==> src/rtl/spi_mem_responder_pkg.sv <==
// ----------------------------------------------------------------------------
// spi_mem_responder_pkg
//   Shared SPI memory-bus definitions. The mem_bus initiator imports the same
//   command constants, so both ends of the bus agree on the opcode values.
//   Contents: SPI command opcodes and the responder state type.
// ----------------------------------------------------------------------------
package spi_mem_responder_pkg;

   localparam logic [7:0] SPI_CMD_READ  = 8'h03;
   localparam logic [7:0] SPI_CMD_WRITE = 8'h02;

   typedef enum logic [2:0] {
      ST_IDLE,
      ST_CMD,
      ST_ADDR,
      ST_RD_DATA,
      ST_WR_DATA,
      ST_IGNORE
   } spi_resp_state_t;

endpackage

==> src/rtl/spi_edge_sync.sv <==
// ----------------------------------------------------------------------------
// spi_edge_sync
//   Two-flop synchronizer for one asynchronous input, with single-cycle
//   rise/fall pulses derived from the synchronized level.
//   Ports:
//     clk, rst_n : system clock, synchronous active-low reset
//     din        : asynchronous input
//     sync       : synchronized level
//     rise, fall : one-clk pulses on synchronized 0->1 / 1->0 transitions
// ----------------------------------------------------------------------------
module spi_edge_sync (
   input  logic clk,
   input  logic rst_n,
   input  logic din,
   output logic sync,
   output logic rise,
   output logic fall
);

   logic meta_q, meta_d;
   logic sync_q, sync_d;
   logic prev_q, prev_d;

   always_comb begin
      meta_d = din;
      sync_d = meta_q;
      prev_d = sync_q;
   end

   // All stages clear to 0. For cs_n this means a line already held low
   // through reset never produces a fall, so a frame in progress at reset
   // is not picked up mid-way; an idle-high line only yields a harmless rise.
   always_ff @(posedge clk) begin
      if (!rst_n) begin
         meta_q <= 1'b0;
         sync_q <= 1'b0;
         prev_q <= 1'b0;
      end else begin
         meta_q <= meta_d;
         sync_q <= sync_d;
         prev_q <= prev_d;
      end
   end

   assign sync = sync_q;
   assign rise = sync_q & ~prev_q;
   assign fall = ~sync_q & prev_q;

endmodule

==> src/rtl/spi_mem_responder.sv <==
// ----------------------------------------------------------------------------
// spi_mem_responder
//   SPI mode-0 memory target serving READ (0x03) and WRITE (0x02) with a
//   24-bit address from an internal 2**ADDR_BITS byte array. Oversamples
//   sclk in the clk domain (clk >= 4x sclk).
//   Parameters:
//     ADDR_BITS : internal address width
//     READ_ONLY : 1 = WRITE is decoded but never modifies memory
//   Ports:
//     clk, rst_n           : system clock, synchronous active-low reset
//     sclk, cs_n, mosi     : SPI inputs from initiator (asynchronous)
//     miso, miso_oe        : serial read data and its drive enable
//     busy                 : high from cs_n fall until return to idle
//     load_en/addr/data    : backdoor byte preload
// ----------------------------------------------------------------------------
module spi_mem_responder
   import spi_mem_responder_pkg::*;
#(
   parameter int unsigned ADDR_BITS = 8,
   parameter bit          READ_ONLY = 1'b0
) (
   input  logic                 clk,
   input  logic                 rst_n,
   input  logic                 sclk,
   input  logic                 cs_n,
   input  logic                 mosi,
   output logic                 miso,
   output logic                 miso_oe,
   output logic                 busy,
   input  logic                 load_en,
   input  logic [ADDR_BITS-1:0] load_addr,
   input  logic [7:0]           load_data
);

   localparam logic [ADDR_BITS-1:0] ADDR_ONE = 1;

   logic sclk_lvl_unused, sclk_rise, sclk_fall;
   logic cs_lvl, cs_rise, cs_fall;
   logic mosi_s, mosi_rise_unused, mosi_fall_unused;

   spi_edge_sync u_sclk_sync (
      .clk (clk), .rst_n (rst_n), .din (sclk),
      .sync (sclk_lvl_unused), .rise (sclk_rise), .fall (sclk_fall)
   );

   spi_edge_sync u_cs_sync (
      .clk (clk), .rst_n (rst_n), .din (cs_n),
      .sync (cs_lvl), .rise (cs_rise), .fall (cs_fall)
   );

   spi_edge_sync u_mosi_sync (
      .clk (clk), .rst_n (rst_n), .din (mosi),
      .sync (mosi_s), .rise (mosi_rise_unused), .fall (mosi_fall_unused)
   );

   // sclk activity only counts while the chip is selected
   logic sck_rise, sck_fall;
   assign sck_rise = sclk_rise & ~cs_lvl;
   assign sck_fall = sclk_fall & ~cs_lvl;

   spi_resp_state_t        state_q, state_d;
   logic [4:0]             bit_cnt_q, bit_cnt_d;
   logic [2:0]             fall_cnt_q, fall_cnt_d;
   logic [23:0]            rx_q, rx_d;
   logic [ADDR_BITS-1:0]   addr_q, addr_d;
   logic [7:0]             tx_q, tx_d;
   logic                   miso_q, miso_d;
   logic                   is_read_q, is_read_d;

   logic [7:0]             mem [2**ADDR_BITS];
   logic [ADDR_BITS-1:0]   rd_addr;
   logic [7:0]             rd_data;
   logic                   wr_en;
   logic [7:0]             wr_data;
   logic [23:0]            rx_full;
   logic                   rx_top_unused;

   // rx_full is the shift register including the bit arriving this cycle
   assign rx_full       = {rx_q[22:0], mosi_s};
   assign rx_top_unused = rx_q[23];

   // Address phase reads the freshly shifted address so the first byte is
   // in tx the same cycle the address completes; otherwise prefetch addr+1.
   always_comb begin
      rd_addr = addr_q + ADDR_ONE;
      if (state_q == ST_ADDR) begin
         rd_addr = rx_full[ADDR_BITS-1:0];
      end
   end

   assign rd_data = mem[rd_addr];

   always_comb begin
      state_d    = state_q;
      bit_cnt_d  = bit_cnt_q;
      fall_cnt_d = fall_cnt_q;
      rx_d       = rx_q;
      addr_d     = addr_q;
      tx_d       = tx_q;
      miso_d     = miso_q;
      is_read_d  = is_read_q;
      wr_en      = 1'b0;
      wr_data    = rx_full[7:0];

      if (cs_rise) begin
         // deselect aborts any state; partial write bytes are dropped
         state_d    = ST_IDLE;
         miso_d     = 1'b0;
         bit_cnt_d  = '0;
         fall_cnt_d = '0;
      end else begin
         case (state_q)
            ST_IDLE: begin
               if (cs_fall) begin
                  state_d   = ST_CMD;
                  bit_cnt_d = '0;
                  miso_d    = 1'b0;
               end
            end
            ST_CMD: begin
               if (sck_rise) begin
                  rx_d      = rx_full;
                  bit_cnt_d = bit_cnt_q + 5'd1;
                  if (bit_cnt_q == 5'd7) begin
                     bit_cnt_d = '0;
                     if (rx_full[7:0] == SPI_CMD_READ || rx_full[7:0] == SPI_CMD_WRITE) begin
                        state_d   = ST_ADDR;
                        is_read_d = (rx_full[7:0] == SPI_CMD_READ);
                     end else begin
                        state_d = ST_IGNORE;
                     end
                  end
               end
            end
            ST_ADDR: begin
               if (sck_rise) begin
                  rx_d      = rx_full;
                  bit_cnt_d = bit_cnt_q + 5'd1;
                  if (bit_cnt_q == 5'd23) begin
                     bit_cnt_d  = '0;
                     fall_cnt_d = '0;
                     addr_d     = rx_full[ADDR_BITS-1:0];
                     if (is_read_q) begin
                        tx_d    = rd_data;
                        state_d = ST_RD_DATA;
                     end else begin
                        state_d = ST_WR_DATA;
                     end
                  end
               end
            end
            ST_RD_DATA: begin
               if (sck_fall) begin
                  miso_d     = tx_q[7];
                  fall_cnt_d = fall_cnt_q + 3'd1;
                  if (fall_cnt_q == 3'd7) begin
                     addr_d = addr_q + ADDR_ONE;
                     tx_d   = rd_data;
                  end else begin
                     tx_d = {tx_q[6:0], 1'b0};
                  end
               end
            end
            ST_WR_DATA: begin
               if (sck_rise) begin
                  rx_d      = rx_full;
                  bit_cnt_d = bit_cnt_q + 5'd1;
                  if (bit_cnt_q == 5'd7) begin
                     bit_cnt_d = '0;
                     wr_en     = !READ_ONLY;
                     addr_d    = addr_q + ADDR_ONE;
                  end
               end
            end
            ST_IGNORE: begin
            end
            default: begin
               state_d = ST_IDLE;
            end
         endcase
      end
   end

   always_ff @(posedge clk) begin
      if (!rst_n) begin
         state_q    <= ST_IDLE;
         bit_cnt_q  <= '0;
         fall_cnt_q <= '0;
         rx_q       <= '0;
         addr_q     <= '0;
         tx_q       <= '0;
         miso_q     <= 1'b0;
         is_read_q  <= 1'b0;
      end else begin
         state_q    <= state_d;
         bit_cnt_q  <= bit_cnt_d;
         fall_cnt_q <= fall_cnt_d;
         rx_q       <= rx_d;
         addr_q     <= addr_d;
         tx_q       <= tx_d;
         miso_q     <= miso_d;
         is_read_q  <= is_read_d;
      end
   end

   // Single write port: an SPI commit takes priority over a backdoor load
   // issued in the same cycle.
   always_ff @(posedge clk) begin
      if (wr_en) begin
         mem[addr_q] <= wr_data;
      end else if (load_en) begin
         mem[load_addr] <= load_data;
      end
   end

   assign miso    = miso_q;
   assign miso_oe = (state_q == ST_RD_DATA);
   assign busy    = (state_q != ST_IDLE);

endmodule

==> config.mk <==
export PLATFORM = asap7
export DESIGN_NAME = spi_mem_responder
export DESIGN_NICKNAME = d
export VERILOG_FILES = /design/src/rtl/spi_mem_responder_pkg.sv /design/src/rtl/spi_edge_sync.sv /design/src/rtl/spi_mem_responder.sv
export SDC_FILE = /design/constraint.sdc
export NUM_CORES = 2
export LEC_CHECK = 0
export ABC_AREA = 1
export CAP_MARGIN = 15
export CORE_MARGIN = 2.5
export CORE_UTILIZATION = 45
export CORNER = TC
export DETAILED_ROUTE_END_ITERATION = 7
export DONT_BUFFER_PORTS = 1
export PLACE_DENSITY_LB_ADDON = 0.25
export SLEW_MARGIN = 20
export SYNTH_ARGS = -nofsm -noshare
export SYNTH_HDL_FRONTEND = slang
export SYNTH_SLANG_ARGS = --single-unit
==> constraint.sdc <==
# times in ps, capacitances in fF
create_clock -name clk -period 540 [get_ports clk]
set_input_delay 108 -clock clk [delete_from_list [all_inputs] [get_ports clk]]
set_output_delay 108 -clock clk [all_outputs]
set_load 2 [all_outputs]
==> impl_metrics.env <==
export IMPL_syn_num_nets=11500
export IMPL_synth_xor_area_share_pct=0.0847
export IMPL_initial_core_util_pct=45.3
export IMPL_die_area_mm2=0.00397
export IMPL_intPower_w=0.0123
export IMPL_syn_inst=11500
export IMPL_cp_max_fo=32
export IMPL_cp_end_kind="register"
export IMPL_syn_mean_instance_area_um2=0.132
export IMPL_hp_start="mosi"
export IMPL_r2r_end="tx_q[1]"
export IMPL_cp_top_family="compound AO/OA/AOI/OAI gates"
export IMPL_hold_path_class="in2reg"
export IMPL_yosys_area_top_type="DFFHQNx1"
export IMPL_tightest_slew_ps=241
export IMPL_maxCapViolations=0
export IMPL_max_freq_mhz=1800
export IMPL_coreArea_mm2=0.00335
export IMPL_ys_types=41
export IMPL_rr_startpoint="state_q[2]"
export IMPL_path_clk_slew_ps=17
export IMPL_period_needed_ps=557
export IMPL_netlist_area_mm2=0.00151
export IMPL_die_x_um=63.0
export IMPL_clk_path_buf_depth=4
export IMPL_cp_common_cell="AOI21x1"
export IMPL_cts_buffers=118
export IMPL_violations="setup timing"
export IMPL_cp_cell_sequence="NAND2x2 -> NOR2x1 -> BUFx3 -> AND2x2 -> AOI21x1 -> BUFx10 -> BUFx6f -> AOI21x1 -> AOI21x1 -> AOI21x1 -> AOI21x1 -> NAND2x1 -> AOI21x1 -> OAI21x1 -> AOI21x1"
export IMPL_clock_latency_ps=130
export IMPL_whs_path_depth=4
export IMPL_io_buffer_count=0
export IMPL_cts_num_sinks=2092
export IMPL_reg2regPathDepth=15
export IMPL_cpPeakStageDelay_ps=72
export IMPL_ir_drop_v=0.00511
export IMPL_worstSetupPathType="reg2reg"
export IMPL_fin_crit_sh_pct=103
export IMPL_yosysWarnings=1
export IMPL_grt_pass1_wl_um=54300
export IMPL_dp_cells=11600
export IMPL_io_pins=25
export IMPL_path_buf_inv=3
export IMPL_wl_per_cell_um=3.16
export IMPL_root_buffer="BUFx16f"
export IMPL_die_y_um=63.0
export IMPL_min_to="u_mosi_sync.meta_q"
export IMPL_cp_data_arrival_time_ps=661
export IMPL_synthTopCellsByArea="DFFHQNx1, NOR2x1, AO21x1"
export IMPL_nFillCells=15700
export IMPL_totalWireLength_um=37500
export IMPL_firstDrtPassIters=6
export IMPL_power_frac_seq_pct=32.4
export IMPL_synth_seq_area_share_pct=40.3
export IMPL_dpl_hpwl_um=24400
export IMPL_row_count=214
export IMPL_n_antenna_cell=0
export IMPL_fin_cells=11900
export IMPL_drt_initial_drc_count=1810
export IMPL_grt_max_degree=82
export IMPL_rrSetupSlack_ps=-17
export IMPL_synthAdderAreaFrac_pct=0
export IMPL_synth_compound_area_share_pct=31.9
export IMPL_finalSetupViolCount=8
export IMPL_cts_tree="built"
export IMPL_slew_violations=0
export IMPL_ctsHtreeMaxLevel=3
export IMPL_switchingPower_w=0.00803
export IMPL_synth_seq_cells=2092
export IMPL_gp_congestion=0.585
export IMPL_synth_top_area_share_pct=40.3
export IMPL_grt_pass1_vias=86700
export IMPL_drt_vias_per_instance=8.48
export IMPL_fin_skew_ps=15.5
export IMPL_grt_use_total_pct=10.9
export IMPL_hold_viol=0
export IMPL_rsz0062_at_grt="true"
export IMPL_drc_errors=0
export IMPL_swShare_pct=39.5
export IMPL_whs_ps=30.3
export IMPL_vias=101000
export IMPL_worst_slack_ps=-17.0
export IMPL_fin_setup_tns_ps=-89.8
export IMPL_status="complete, but fails checks"
export IMPL_nNetsFinal=11200
export IMPL_slowest_stage="DFFHQNx2"
export IMPL_synth_simple_area_share_pct=20.5
export IMPL_slew_headroom_pct=24.8
export IMPL_pwr_share_comb_pct=46.3
export IMPL_layout_drive_gt1_share_pct=16.1
export IMPL_synthToLayoutAreaGrowth_pct=3.77
export IMPL_synth_comb_area_leader="compound AO/OA/AOI/OAI gates"
export IMPL_grt_ovfl_total=0
export IMPL_cp_required_ps=644
export IMPL_power_density_mw_per_mm2=12900
export IMPL_final_antenna_net_count=0
export IMPL_p_clk_share_pct=21.3
export IMPL_finalPower_w=0.0203
export IMPL_leakagePower_nw=1500
export IMPL_critPathLaunchType="register"
==> power groups by stage <==
stage | sequential (W) | clock, W | combinational, W
final | 0.00657 | 0.00433 | 0.00940
after global routing | 0.00661 | 0.00448 | 0.00979
after CTS | 0.00658 | 0.00435 | 0.00931
after detailed placement | 0.00673 | 0 | 0.00929
after global placement | 0.00673 | 0 | 0.00925
after floorplan | 0.00668 | 0 | 0.00780
==> stage by stage <==
stage               utilization, %  setup slack, ps  instance area [um^2]
finish                        47.0            -17.0                  1570
global route                  47.0            -23.4                  1570
CTS                           46.7            0.654                  1560
detailed placement            44.6             7.64                  1490
global placement              44.6             10.2                  1490
floorplan                        -             74.8                  1510
==> Yosys cell counts, drive strengths merged <==
cell    count
OR2         2
OA211      11
INV       423
AOI211     83
NOR2     2411
OR5         1
OAI22       4
NAND2     636
BUF       975
AND3       99
OR4         1
NOR3        3
OA21      547
OAI21     952
AO32        1
XNOR2       1
AND5        1
AO21     2115
AND4        3
XOR2        7
AND2       67
DFFHQN   2092
AOI221      5
NAND3      38
OR3        60
AOI21     955
==> cell type report <==
cell class | instances | area (um^2) | share of cell area, %
Multi-Input combinational cell | 8007 | 795 | 50.6
Sequential cell | 2092 | 610 | 38.8
Clock buffer | 178 | 62.9 | 4.00
Timing Repair Buffer | 504 | 61.5 | 3.91
Inverter | 423 | 19.8 | 1.26
Tap cell | 644 | 18.8 | 1.19
Clock inverter | 35 | 3.97 | 0.252
==> state kept, by name, indices dropped and copies added (netlist names), 3 cells and up <==
register	flops
bit_cnt_q	5
state_q	3
addr_q	8
rx_q	7
fall_cnt_q	3
tx_q	8
mem	2048
==> worst reg2reg max path: stages (launching register included) <==
cell and delay (ps):
DFFHQNx2 72, NAND2x2 22, NOR2x1 28, BUFx3 38, AND2x2 29, AOI21x1 23
BUFx10 41, BUFx6f 80, AOI21x1 58, AOI21x1 24, AOI21x1 21, AOI21x1 32
NAND2x1 20, AOI21x1 16, OAI21x1 14, AOI21x1 13
==> cells in the final DEF, fill, tap and decap left out, types with 7 or more instances in the layout <==
master / count
BUFx6f: 210
AOI21x1: 955
BUFx12f: 11
BUFx16f: 10
BUFx2: 25
BUFx4f: 23
DFFHQNx1: 2090
AOI211x1: 83
OAI21x1: 952
AND3x1: 93
OA211x2: 11
XOR2x2: 7
INVx3: 27
NAND2x1: 571
AO21x1: 1955
AND2x2: 54
INVx4: 17
INVx2: 11
INVx1: 389
BUFx10: 32
BUFx3: 243
NOR2x1: 2222
NAND3x1: 38
OA21x2: 547
OR3x1: 60
AO21x2: 160
BUFx24: 126
NAND2x2: 65
AND2x4: 13
NOR2x2: 193
==> routing by layer <==
layer / GRT usage (%) / vias to the layer above / part of all wire (%) / wire length (um)
M7: 0 / - / 0 / 0
M6: 0 / 0 / 0.0080 / 3
M5: 1.19 / 4 / 1.5 / 560
M4: 2.27 / 344 / 9.4 / 3540
M3: 22.3 / 5427 / 49 / 18300
M2: 27.0 / 57500 / 40 / 15200
M1: - / 37500 / - / -
==> how the worst max path moves through the flow <==
stage                             from           to  slack, ps  cells past startpoint
after floorplan             state_q[2]      tx_q[2]         75                     17
after global placement    bit_cnt_q[0]  mem[149][5]         10                     14
after detailed placement    state_q[2]  mem[144][3]          8                     13
after CTS                   state_q[2]      tx_q[4]        0.7                     15
after global routing        state_q[2]      tx_q[5]        -23                     16
final                       state_q[2]      tx_q[1]        -17                     15
==> repair_timing <==
action,4_1_cts,5_1_grt
resized for setup,1,38
endpoints found under the setup margin,19,397
setup buffers,5,56
pin swaps,0,44
endpoints found under the hold margin,20,0
hold buffers,10,0
gates cloned,0,8
==> cell families (layout without fill, tap and decap cells) <==
| group | Yosys count | in the layout |
|---|---|---|
| buffers and inverters | 1398 | 1140 |
| AO/OA/AOI/OAI | 4673 | 4673 |
| XOR/XNOR | 8 | 8 |
| AND/OR/NAND/NOR | 3322 | 3326 |
| flip-flops | 2092 | 2092 |
Power figures use the tool's default switching activity.
